## src/rtl/i2c_target_regfile.sv

```systemverilog
// I2C target with a NUM_REGS x 8-bit register file, shared with a local fabric port.
// Open-drain: only output enables are driven; the pads are resolved outside this block.
module i2c_target_regfile #(
   parameter logic [6:0]  DEV_ADDR = 7'h3C,
   parameter int unsigned NUM_REGS = 16,
   parameter int unsigned FILT_LEN = 3
) (
   input  logic       clk,
   input  logic       reset,
   input  logic       sda_in,
   input  logic       scl_in,
   output logic       sda_oe,
   output logic       scl_oe,
   output logic       busy,
   output logic       wr_strobe,
   output logic [7:0] wr_index,
   input  logic [7:0] loc_addr,
   input  logic       loc_we,
   input  logic [7:0] loc_wdata,
   output logic [7:0] loc_rdata
);

   localparam int unsigned PW = $clog2(NUM_REGS);
   localparam int unsigned FW = $clog2(FILT_LEN + 1);
   localparam logic [FW-1:0] FLIM = FW'(FILT_LEN - 1);

   typedef enum logic [3:0] {
      StIdle, StAddr, StAckA, StPtr, StAckP, StWr, StAckW, StRd, StRdAck, StIgnore, StWaitStop
   } state_e;

   logic [1:0]    sda_sync, scl_sync;
   logic          sda_f, scl_f, sda_p, scl_p;
   logic [FW-1:0] sda_cnt, scl_cnt;
   logic          scl_rise, scl_fall, start_c, stop_c;

   state_e        state;
   logic [7:0]    regs [NUM_REGS];
   logic [PW-1:0] ptr, ptr_inc, loc_idx;
   logic [7:0]    shreg, sh_next, tx, wr_data;
   logic [3:0]    bit_cnt;
   logic          rw;
   logic          unused_bits;

   assign scl_oe      = 1'b0;
   assign ptr_inc     = ptr + 1'b1;
   assign loc_idx     = loc_addr[PW-1:0];
   assign sh_next     = {shreg[6:0], sda_f};
   assign unused_bits = ^loc_addr;

   // A level is accepted only after FILT_LEN consecutive synchronised samples disagree with it.
   always_ff @(posedge clk) begin
      if (reset) begin
         sda_sync <= 2'b11;
         scl_sync <= 2'b11;
         sda_f    <= 1'b1;
         scl_f    <= 1'b1;
         sda_p    <= 1'b1;
         scl_p    <= 1'b1;
         sda_cnt  <= '0;
         scl_cnt  <= '0;
      end else begin
         sda_sync <= {sda_sync[0], sda_in};
         scl_sync <= {scl_sync[0], scl_in};
         sda_p    <= sda_f;
         scl_p    <= scl_f;
         if (sda_sync[1] == sda_f) begin
            sda_cnt <= '0;
         end else if (sda_cnt == FLIM) begin
            sda_f   <= sda_sync[1];
            sda_cnt <= '0;
         end else begin
            sda_cnt <= sda_cnt + 1'b1;
         end
         if (scl_sync[1] == scl_f) begin
            scl_cnt <= '0;
         end else if (scl_cnt == FLIM) begin
            scl_f   <= scl_sync[1];
            scl_cnt <= '0;
         end else begin
            scl_cnt <= scl_cnt + 1'b1;
         end
      end
   end

   assign scl_rise = scl_f & ~scl_p;
   assign scl_fall = ~scl_f & scl_p;
   assign start_c  = scl_f & scl_p & sda_p & ~sda_f;
   assign stop_c   = scl_f & scl_p & ~sda_p & sda_f;

   always_ff @(posedge clk) begin
      if (reset) begin
         state     <= StIdle;
         sda_oe    <= 1'b0;
         busy      <= 1'b0;
         wr_strobe <= 1'b0;
         wr_index  <= '0;
         wr_data   <= '0;
         loc_rdata <= '0;
         ptr       <= '0;
         shreg     <= '0;
         tx        <= '0;
         bit_cnt   <= '0;
         rw        <= 1'b0;
         for (int i = 0; i < NUM_REGS; i++) regs[i] <= '0;
      end else begin
         wr_strobe <= 1'b0;
         // I2C commit lands in the strobe cycle; a local write to the same index overrides it.
         if (wr_strobe) regs[wr_index[PW-1:0]] <= wr_data;
         if (loc_we) regs[loc_idx] <= loc_wdata;
         loc_rdata <= regs[loc_idx];

         if (stop_c) begin
            state   <= StIdle;
            sda_oe  <= 1'b0;
            busy    <= 1'b0;
            bit_cnt <= '0;
         end else if (start_c) begin
            state   <= StAddr;
            sda_oe  <= 1'b0;
            bit_cnt <= '0;
         end else begin
            if (scl_rise) begin
               shreg   <= sh_next;
               bit_cnt <= bit_cnt + 1'b1;
            end
            unique case (state)
               StAddr: if (scl_fall && bit_cnt == 4'd8) begin
                  bit_cnt <= '0;
                  rw      <= shreg[0];
                  if (shreg[7:1] == DEV_ADDR) begin
                     state  <= StAckA;
                     sda_oe <= 1'b1;
                     busy   <= 1'b1;
                  end else begin
                     state <= StIgnore;
                     busy  <= 1'b0;
                  end
               end
               StAckA: if (scl_fall) begin
                  bit_cnt <= '0;
                  if (rw) begin
                     state  <= StRd;
                     tx     <= regs[ptr];
                     sda_oe <= ~regs[ptr][7];
                  end else begin
                     state  <= StPtr;
                     sda_oe <= 1'b0;
                  end
               end
               StPtr: if (scl_fall && bit_cnt == 4'd8) begin
                  ptr    <= shreg[PW-1:0];
                  sda_oe <= 1'b1;
                  state  <= StAckP;
               end
               StAckP: if (scl_fall) begin
                  sda_oe  <= 1'b0;
                  bit_cnt <= '0;
                  state   <= StWr;
               end
               StWr: begin
                  if (scl_rise && bit_cnt == 4'd7) begin
                     wr_strobe <= 1'b1;
                     wr_index  <= 8'(ptr);
                     wr_data   <= sh_next;
                  end
                  if (scl_fall && bit_cnt == 4'd8) begin
                     sda_oe <= 1'b1;
                     state  <= StAckW;
                  end
               end
               StAckW: if (scl_fall) begin
                  sda_oe  <= 1'b0;
                  bit_cnt <= '0;
                  ptr     <= ptr_inc;
                  state   <= StWr;
               end
               StRd: if (scl_fall) begin
                  if (bit_cnt == 4'd8) begin
                     sda_oe <= 1'b0;
                     state  <= StRdAck;
                  end else begin
                     tx     <= {tx[6:0], 1'b0};
                     sda_oe <= ~tx[6];
                  end
               end
               StRdAck: begin
                  if (scl_rise && sda_f) begin
                     state <= StWaitStop;
                     busy  <= 1'b0;
                  end else if (scl_fall) begin
                     ptr     <= ptr_inc;
                     tx      <= regs[ptr_inc];
                     sda_oe  <= ~regs[ptr_inc][7];
                     bit_cnt <= '0;
                     state   <= StRd;
                  end
               end
               default: ;
            endcase
         end
      end
   end

endmodule

```

## config.mk

```make
export PLATFORM = asap7
export DESIGN_NAME = i2c_target_regfile
export DESIGN_NICKNAME = d
export VERILOG_FILES = /design/src/rtl/i2c_target_regfile.sv
export SDC_FILE = /design/constraint.sdc
export NUM_CORES = 1
export LEC_CHECK = 0
export CAP_MARGIN = 20
export CORE_MARGIN = 1
export CORE_UTILIZATION = 50
export CORNER = BC
export DETAILED_ROUTE_END_ITERATION = 10
export DONT_BUFFER_PORTS = 1
export PLACE_DENSITY = 0.68
export RECOVER_POWER = 100
export SLEW_MARGIN = 20
export SYNTH_ARGS = -nofsm -noshare
export SYNTH_HDL_FRONTEND = slang
export SYNTH_SLANG_ARGS = --single-unit
```

## constraint.sdc

```tcl
# times in ps, capacitances in fF
create_clock -name clk -period 260 [get_ports clk]
set_input_delay 26 -clock clk [delete_from_list [all_inputs] [get_ports clk]]
set_output_delay 26 -clock clk [all_outputs]
set_load 0.5 [all_outputs]
```

==> results.py, run 1 <==
metrics = {
    "die": {
        "initial_core_util": 0.5062,
        "pin_count": 41,
        "die-width_microns": 21.07,
        "rows": 70,
        "die_h_microns": 21.07,
        "core_area_sq_um": 359.3,
        "fp.dieArea_sq_um": 443.9,
    },
    "yosys": {
        "netlist_area_sq_um": 181.8,
        "yosysTopAreaCell": "DFFHQNx1",
        "synthCells": 1491,
        "synth_cell_type_count": 35,
        "ys_seq_elements": 195,
        "syn_area_per_cell_sq_um": 0.1220,
        "seq_area_frac_synth": 0.3127,
        "netlist.area_leader.share": 0.3127,
        "synth_warnings": 1,
        "netlist_top_cells_area": "DFFHQNx1 31%, OA211x2 14%, AO222x2 12%, NAND2x1 10%, INVx1 5.1%",
    },
    "worst_setup_path": {
        "max_stage_delay_ps": 56,
        "critPathKind": "reg2reg",
        "crit_chain": "BUFx3 > OA211x2 > OR3x1 > AND3x1 > OA21x2 > OR4x1 > OA211x2",
        "worst_setup_path_start_kind": "register",
        "critPathRequiredTime_ps": 324,
        "path_max_fanout": 26,
        "cp_slowest_cell": "DFFHQNx1",
        "worst-endpoint-arrival_ps": 318,
        "critPathBufInv": 1,
        "end_kind": "register",
        "cp_top_family": "compound AO/OA/AOI/OAI gates",
        "crit_top_cell": "OA211x2",
    },
    "cts": {
        "cts_tree": "built",
        "numCtsBuffers": 17,
        "clk_pin_slew_ps": 18,
        "clock-root-buffer": "BUFx4",
        "clk_latency_ps": 69,
        "max-clock-path-buffers": 2,
        "h-tree-depth": 4,
        "cts_sinks": 195,
        "postCtsSetupBuffers": 0,
    },
    "detailed_routing": {
        "vias": 15610,
        "wl_mm": 5.466,
        "wl_per_cell_microns": 3.323,
        "viasPerCell": 9.491,
        "drt_first_pass_iters": 5,
        "ant_nets": 0,
        "remaining_drc_errors": 0,
        "drtIter0Drc": 524,
    },
    "layout": {
        "multi_input_area_sq_um": 105.7,
        "layout-drive-gt1-share": 0.3761,
        "fin_util": 0.5349,
        "register_area_sq_um": 56.91,
        "fillers": 1873,
        "syn2layout_area_growth_pct": 5.676,
        "final_nets": 1513,
        "num_antenna_cells": 0,
    },
    "power": {
        "switching_power_w": 0.001262,
        "irDropWorstVdd_v": 0.008878,
        "leakagePower_nw": 138.5,
        "power.share.clock": 0.300,
        "comb_power_share": 0.354,
        "intPower_w": 0.002420,
        "p_per_area_nw_per_um2": 19160,
        "power_frac_seq": 0.346,
        "switching_share": 0.3428,
    },
    "sta": {
        "period_needed_ps": 253.9,
        "fmax_mhz": 3938,
        "worst_slew_pin_slew_ps": 278.0,
        "setup_viol": 0,
        "setup_tns_ps": 0,
        "max_slew_margin": 0.1313,
        "slew_violations": 0,
        "rsz0062_at_grt": "false",
        "post-route-period-util": 0.9767,
        "final-hold-violation-count": 0,
        "timing.final.ws_setup_ps": 6.067,
        "final.setup_skew_ps": 6.515,
    },
    "hold_path": {
        "hold_path.class": "in2reg",
    },
    "flow_run": {
        "max_cap_violations": 0,
    },
    "place": {
        "dp_hpwl_mm": 3.524,
        "pre_cts_ws_ps": 11.03,
        "place_congestion": 0.6305,
        "portBuffers": 0,
    },
    "grt": {
        "grt_pass1_wl_mm": 7.731,
        "grt_max_degree": 132,
        "grt_pass1_vias": 12850,
        "grt-ovfl-total": 0,
        "grt_use_total": 0.1460,
    },
    "outcome": {
        "status": "completed",
    },
}
## sequential cells by signal (all words and copies together), names as in the netlist, 2 cells and up, named ones only
signal,cells
sda_cnt,2
regs,128
bit_cnt,4
wr_data,8
ptr,4
tx,7
sda_sync,2
scl_sync,2
wr_index,4
scl_cnt,2
state,4
loc_rdata,8
shreg,8
## synth_stat cells (all sizes together)
| library cell | instances |
|---|---|
| OA21 | 37 |
| AND5 | 1 |
| AND3 | 79 |
| AND2 | 31 |
| DFFHQN | 195 |
| OR2 | 5 |
| AO31 | 1 |
| XOR2 | 4 |
| OAI22 | 1 |
| NOR2 | 29 |
| INV | 214 |
| NAND2 | 215 |
| AOI21 | 5 |
| OR4 | 13 |
| XNOR2 | 6 |
| AO21 | 43 |
| NAND3 | 2 |
| AO22 | 1 |
| AOI211 | 12 |
| OAI21 | 9 |
| AO221 | 3 |
| AOI221 | 3 |
| AO222 | 128 |
| OA211 | 218 |
| OR3 | 102 |
| TIELO | 1 |
| AO32 | 2 |
| AND4 | 10 |
| BUF | 121 |
## area by class of cell
type / count / area share
multi-input cells: 960 / 0.5498
flip-flops and latches: 195 / 0.2961
inverters: 214 / 0.04886
repair buffers: 99 / 0.04492
clock buffers: 21 / 0.02557
well taps: 140 / 0.02124
clock inverters: 11 / 0.01229
tie cells: 5 / 0.001138
## kinds of logic (layout without fill, tap and decap cells)
family,count (synthesis),in the layout,synth area share
other cells,1,5,0.0002405
simple gates,487,487,0.2374
flops,195,195,0.3127
compound gates,463,463,0.3348
buf+inv,335,345,0.1060
xor+xnor,10,10,0.008820
## per-stage QoR
step                      cell area (sq um)  hold WS (ps)  power (W)  std cells
after floorplan                       182.0         30.38   0.002424       1495
after global placement                181.8         25.94   0.002553       1568
after detailed placement              181.8         26.18   0.002557       1568
after CTS                             192.2       0.08645   0.003656       1644
after global routing                  192.2        0.7245   0.003746       1645
final                                 192.2         4.690   0.003682       1645
## placed cells by master, fill, tap and decap left out, drive strengths merged, types with 9 or more instances in the layout
cell type    n
DFFHQN     195
OA211      218
NAND2      215
AND2        31
AO21        43
AND4        10
AOI211      12
OAI21        9
OR4         13
AND3        79
NOR2        29
INV        220
BUF        120
OA21        37
AO222      128
OR3        102
## path summary, 6_finish.rpt
path / from / endpoint / slack [ps] / cells after the start
min reg2reg: scl_sync[0] / scl_sync[1] / 31 / 1
max: ptr[0] / tx[5] / 6 / 7
max reg2reg: ptr[0] / tx[5] / 6 / 7
min: loc_addr[3] / loc_rdata[1] / 5 / 3
## power groups by stage
stage | clock [W] | sequential [W] | combinational (W)
floorplan | 0 | 0.00130 | 0.00113
global placement | 0 | 0.00131 | 0.00124
detailed placement | 0 | 0.00131 | 0.00124
CTS | 0.00110 | 0.00128 | 0.00128
global route | 0.00113 | 0.00128 | 0.00134
finish | 0.00110 | 0.00127 | 0.00130
## worst min-delay path, delay by kind of cell
kind / cells / cell delay (ps)
simple gates: 1 / 18
buf+inv: 1 / 22
compound gates: 1 / 17
## metal layers
metal,track usage,wire length [microns]
M5,0.03155,151
M4,0.04513,862
M6,0,0
M3,0.2888,2585
M7,0,0
M2,0.3450,1867
## what timing repair did
action | 4_1_cts | 5_1_grt
hold buffers | 44 | 1
resized for setup | 0 | 0
endpoints found under the hold margin | 150 | 1
Note: power is estimated with default switching activity, not from simulation.
==> run 2: changes to the inputs <==
--- a/config.mk
+++ b/config.mk
@@ -11,7 +11,7 @@
 export CORNER = BC
 export DETAILED_ROUTE_END_ITERATION = 10
 export DONT_BUFFER_PORTS = 1
-export PLACE_DENSITY = 0.68
+export PLACE_DENSITY = 0.74
 export RECOVER_POWER = 100
 export SLEW_MARGIN = 20
 export SYNTH_ARGS = -nofsm -noshare
==> results.py, run 2 (synthesis gave the netlist of run 1 again) <==
metrics = {
    "detailed_routing": {
        "vias": 15510,
        "wl_per_cell_microns": 3.184,
        "remaining_drc_errors": 0,
        "drt_first_pass_iters": 6,
        "ant_nets": 0,
        "wl_mm": 5.202,
        "viasPerCell": 9.490,
        "drtIter0Drc": 647,
    },
    "layout": {
        "final_nets": 1502,
        "register_area_sq_um": 56.91,
        "fin_util": 0.5294,
        "largest_register_ffs": 128,
        "layout_common_cells": "218 x OA211x2, 215 x NAND2x1, 212 x INVx1",
        "fillers": 1782,
        "syn2layout_area_growth_pct": 4.586,
        "multi_input_area_sq_um": 105.7,
        "layout-drive-gt1-share": 0.3715,
        "num_antenna_cells": 0,
        "final_common_cell": "OA211x2",
        "regMostFlops": "regs",
    },
    "die": {
        "die-width_microns": 21.07,
        "fp.dieArea_sq_um": 443.9,
        "rows": 70,
        "die_h_microns": 21.07,
        "initial_core_util": 0.5062,
        "pin_count": 41,
        "core_area_sq_um": 359.3,
    },
    "worst_setup_path": {
        "r2r_cells": 7,
        "worstSetupStartpoint": "ptr[0]",
        "r2r-start": "ptr[0]",
        "crit_top_cell": "OA211x2",
        "worst_setup_path_start_kind": "register",
        "worst-endpoint-arrival_ps": 317,
        "critical_path_depth": 7,
        "critPathBufInv": 1,
        "cp_slowest_cell": "DFFHQNx1",
        "critPathRequiredTime_ps": 321,
        "path_max_fanout": 23,
        "crit_chain": "BUFx3 > OA211x2 > OR3x1 > AND3x1 > OA21x2 > OR4x1 > OA211x2",
        "end_kind": "register",
        "max_stage_delay_ps": 57,
        "cp_top_family": "compound AO/OA/AOI/OAI gates",
        "critPathKind": "reg2reg",
    },
    "sta": {
        "worst_slew_pin_slew_ps": 269.4,
        "hold_ws_ps": 4.267,
        "slew_violations": 0,
        "final-hold-violation-count": 0,
        "post-route-period-util": 0.9841,
        "max_slew_margin": 0.1581,
        "final.setup_skew_ps": 5.217,
        "rsz0062_at_grt": "false",
        "period_needed_ps": 255.9,
        "fmax_mhz": 3908,
        "setup_viol": 0,
        "setup_tns_ps": 0,
    },
    "power": {
        "comb_power_share": 0.361,
        "leakagePower_nw": 137.5,
        "switching_power_w": 0.001190,
        "power_frac_seq": 0.353,
        "p_per_area_nw_per_um2": 18840,
        "switching_share": 0.3322,
        "power.share.clock": 0.286,
        "finalPower_w": 0.003582,
        "intPower_w": 0.002392,
        "irDropWorstVdd_v": 0.006845,
    },
    "cts": {
        "max-clock-path-buffers": 2,
        "cts_tree": "built",
        "h-tree-depth": 4,
        "clk_pin_slew_ps": 16,
        "numCtsBuffers": 17,
        "ctsResizeCount": 0,
        "cts_sinks": 195,
        "clock-root-buffer": "BUFx4",
        "clk_latency_ps": 67,
        "postCtsSetupBuffers": 0,
    },
    "grt": {
        "grt-ovfl-total": 0,
        "grt_max_degree": 132,
        "grt_pass1_wl_mm": 7.443,
        "grt_pass1_vias": 12800,
        "grt_use_total": 0.1399,
    },
    "place": {
        "portBuffers": 0,
        "dp_hpwl_mm": 3.386,
        "place_congestion": 0.6455,
    },
    "hold_path": {
        "hold_path.class": "in2reg",
        "hold_path_startpoint": "loc_addr[3]",
        "hold-path-cell-count": 2,
    },
    "flow_run": {
        "max_cap_violations": 0,
    },
    "outcome": {
        "status": "completed",
    },
}
run 2: metal layers:
layer	vias up	routed length [microns]	GRT usage
M1	5451	-	-
M2	8297	1664	0.3245
M3	1580	2435	0.2759
M4	178	919	0.04646
M5	0	183	0.03516
M6	0	0	0
M7	-	0	0
run 2: cell type report:
class,count,share of cell area
clock buffer,25,0.02676
clock inverter,7,0.004830
inverter,214,0.04937
multi-input combinational,960,0.5556
sequential,195,0.2992
tap,140,0.02147
tie,5,0.001150
timing repair buffer,88,0.04163
run 2: worst paths after layout:
check | to | slack (ps)
max | tx[6] | 4
min | regs[13][0] | 4
max reg2reg | tx[6] | 4
min reg2reg | sda_sync[1] | 31
run 2: stage by stage:
step / instance area (sq um) / instances / worst slack (ps)
3_5_place_dp: 181.4 / 1563 / 9.699
6_report: 190.2 / 1634 / 4.129
5_1_grt: 190.2 / 1634 / 3.527
2_1_floorplan: 182.0 / 1495 / 34.28
4_1_cts: 190.3 / 1634 / 12.58
3_3_place_gp: 181.4 / 1563 / 10.47
run 2: timing repair:
action	4_1_cts	5_1_grt
hold buffers	39	0
setup endpoints to repair	0	0
hold endpoints to repair	150	0
run 2: power by group through the flow:
stage	logic (W)	registers, W	clock network [W]
2_1_floorplan	0.00113	0.00130	0
3_3_place_gp	0.00123	0.00130	0
3_5_place_dp	0.00124	0.00130	0
4_1_cts	0.00127	0.00127	0.00102
5_1_grt	0.00133	0.00127	0.00106
6_report	0.00129	0.00126	0.00102
run 2: worst reg2reg max path: stages, from the launching register on:
cell	delay, ps
DFFHQNx1	57
BUFx3	36
OA211x2	49
OR3x1	23
AND3x1	17
OA21x2	18
OR4x1	25
OA211x2	26
==> run 3: changes to the inputs <==
--- a/config.mk
+++ b/config.mk
@@ -5,6 +5,7 @@
 export SDC_FILE = /design/constraint.sdc
 export NUM_CORES = 1
 export LEC_CHECK = 0
+export ABC_AREA = 1
 export CAP_MARGIN = 20
 export CORE_MARGIN = 1
 export CORE_UTILIZATION = 50
==> constraint.sdc (replaced) <==
# times in ps, capacitances in fF
create_clock -name clk -period 270 [get_ports clk]
set_input_delay 27 -clock clk [delete_from_list [all_inputs] [get_ports clk]]
set_output_delay 27 -clock clk [all_outputs]
set_load 0.5 [all_outputs]
==> results.py, run 3 <==
metrics = {
    "sta": {
        "post-route-period-util": 0.9295,
        "timing.final.ws_setup_ps": 19.03,
        "final-hold-violation-count": 0,
        "setup_viol": 0,
        "final.setup_skew_ps": 7.607,
        "setup_tns_ps": 0,
        "rsz0062_at_grt": "false",
        "period_needed_ps": 251.0,
        "max_slew_margin": 0.4321,
        "hold_ws_ps": 6.739,
        "slew_violations": 0,
        "fmax_mhz": 3985,
        "worst_slew_pin_slew_ps": 181.7,
    },
    "worst_setup_path": {
        "critPathKind": "reg2reg",
        "worst_setup_path_start_kind": "register",
        "r2r_cells": 7,
        "critPathRequiredTime_ps": 327,
        "path_max_fanout": 8,
        "crit_chain": "NAND2x1 > INVx2 > NAND2x1 > AND3x1 > NOR2x1 > NAND2x1 > AOI21x1",
        "worstSetupStartpoint": "scl_f",
        "worst_r2r_endpoint": "ptr[2]",
        "worst-endpoint-arrival_ps": 308,
        "critical_path_depth": 7,
        "max_stage_delay_ps": 52,
        "end_kind": "register",
        "cp_slowest_cell": "DFFHQNx1",
        "critPathBufInv": 1,
        "rrSetupSlack_ps": 19,
        "cp_top_family": "simple AND/OR/NAND/NOR gates",
        "r2r-start": "scl_f",
        "worstSetupEndpoint": "ptr[2]",
        "crit_top_cell": "NAND2x1",
    },
    "layout": {
        "largest_register_ffs": 128,
        "fin_util": 0.5327,
        "layout-drive-gt1-share": 0.1950,
        "fillers": 1968,
        "num_antenna_cells": 0,
        "stdcell_count": 1754,
        "final_nets": 1618,
        "syn2layout_area_growth_pct": 4.540,
        "layout_common_cells": "214 x INVx1, 194 x DFFHQNx1, 187 x OAI21x1",
        "final_common_cell": "INVx1",
        "regMostFlops": "regs",
    },
    "grt": {
        "grt_pass1_wl_mm": 7.970,
        "grt_pass1_vias": 13210,
        "grt-ovfl-total": 0,
        "grt_use_total": 0.1384,
        "grt_max_degree": 61,
    },
    "yosys": {
        "seq_area_frac_synth": 0.2912,
        "synth.most_common_cell": "INVx1",
        "netlist_top_cells_area": "DFFHQNx1 29%, OAI21x1 11%, AOI22x1 8.0%, NOR2x1 5.9%, AOI21x1 5.4%",
        "synthArstFlopShare": 0,
        "synthAdderAreaFrac": 0,
        "synth_warnings": 1,
        "yosysTopAreaCell": "DFFHQNx1",
        "synth-xor-area-share": 0.006572,
        "synth_ff_type": "DFFHQNx1",
        "synth_comb_area_leader": "compound AO/OA/AOI/OAI gates",
        "syn_area_per_cell_sq_um": 0.1217,
        "netlist_area_sq_um": 195.2,
        "synth_compound_area_frac": 0.4354,
        "netlist.area_leader.share": 0.2912,
        "synthCells": 1604,
        "yosys-top-cells-count": "211 x INVx1, 195 x DFFHQNx1, 187 x OAI21x1",
        "ys_seq_elements": 195,
        "synthSimpleGateAreaFrac": 0.1708,
        "synth_cell_type_count": 38,
    },
    "cts": {
        "numCtsBuffers": 17,
        "clk_latency_ps": 70,
        "postCtsSetupBuffers": 0,
        "clock-root-buffer": "BUFx4",
        "h-tree-depth": 4,
        "max-clock-path-buffers": 2,
        "clk_pin_slew_ps": 17,
        "cts_tree": "built",
        "cts_sinks": 195,
    },
    "hold_path": {
        "hold_path.class": "in2reg",
        "hold-path-cell-count": 5,
    },
    "detailed_routing": {
        "viasPerCell": 8.738,
        "ant_nets": 0,
        "wl_per_cell_microns": 3.144,
        "remaining_drc_errors": 0,
        "vias": 15330,
        "wl_mm": 5.515,
        "drtIter0Drc": 332,
        "drt_first_pass_iters": 4,
    },
    "power": {
        "leakagePower_nw": 138.8,
        "switching_power_w": 0.0008998,
        "p_per_area_nw_per_um2": 13280,
        "intPower_w": 0.001811,
        "power_frac_seq": 0.434,
        "irDropWorstVdd_v": 0.005588,
        "switching_share": 0.3320,
        "comb_power_share": 0.192,
        "power.share.clock": 0.374,
    },
    "die": {
        "initial_core_util": 0.5096,
        "rows": 72,
        "die_h_microns": 21.76,
        "fp.dieArea_sq_um": 473.5,
        "pin_count": 41,
        "core_area_sq_um": 383.2,
        "die-width_microns": 21.76,
    },
    "place": {
        "placedCellCount": 1687,
        "dp_hpwl_mm": 4.064,
        "portBuffers": 0,
        "place_congestion": 0.6697,
        "pre_cts_ws_ps": 33.10,
    },
    "flow_run": {
        "max_cap_violations": 0,
    },
    "outcome": {
        "status": "completed",
    },
}
## run 3: cells by family (layout without fill, tap and decap cells)
kind of cell / Yosys count / in the layout
other: 1 / 5
AOI/OAI and AO/OA: 715 / 715
buffers and inverters: 335 / 337
xor gates and xnor gates: 8 / 8
DFF: 195 / 195
and+or+nand+nor: 350 / 350
## run 3: repair_timing
action | in CTS | in global routing
endpoints found under the hold margin | 150 | 0
resized for setup | 0 | 0
hold buffers | 35 | 0
## run 3: worst min-delay path: stages
cell	delay, ps
BUFx2	10
BUFx2	12
BUFx2	12
OR2x2	15
BUFx2	12
## run 3: final cells by class
cell class / count / area (sq um) / share of cell area
Clock buffer: 19 / 4.243 / 0.02079
Clock inverter: 13 / 2.901 / 0.01422
Inverter: 229 / 10.31 / 0.05050
Multi-Input combinational cell: 1073 / 118.9 / 0.5827
Sequential cell: 195 / 56.88 / 0.2787
Tap cell: 144 / 4.199 / 0.02057
Tie cell: 5 / 0.2187 / 0.001072
Timing Repair Buffer: 76 / 6.430 / 0.03150
## run 3: worst min path at each step
stage                           start           to
after floorplan           scl_sync[0]  scl_sync[1]
after global placement    sda_sync[0]  sda_sync[1]
after detailed placement  sda_sync[0]  sda_sync[1]
after CTS                      loc_we  regs[15][3]
after global routing           scl_in  scl_sync[0]
final                          sda_in  sda_sync[0]
## run 3: layer usage
layer | track usage | wire (microns)
M5 | 0.04291 | 233
M7 | 0.002478 | 12
M2 | 0.3076 | 1808
M6 | 0.0002620 | 6
M4 | 0.05044 | 839
M3 | 0.2733 | 2615
## run 3: power groups by stage
| stage | sequential [W] | combinational, W | clock (W) |
|---|---|---|---|
| after detailed placement | 0.00122 | 0.000492 | 0 |
| after global routing | 0.00118 | 0.000542 | 0.00104 |
| after CTS | 0.00118 | 0.000521 | 0.00102 |
| final | 0.00118 | 0.000520 | 0.00101 |
| after global placement | 0.00122 | 0.000488 | 0 |
| after floorplan | 0.00121 | 0.000468 | 0 |
## run 3: stage by stage
stage	total power, W	instance area [sq um]
after floorplan	0.001679	195.4
after global placement	0.001703	195.2
after detailed placement	0.001708	195.2
after CTS	0.002716	204.9
after global routing	0.002764	204.1
final	0.002710	204.1
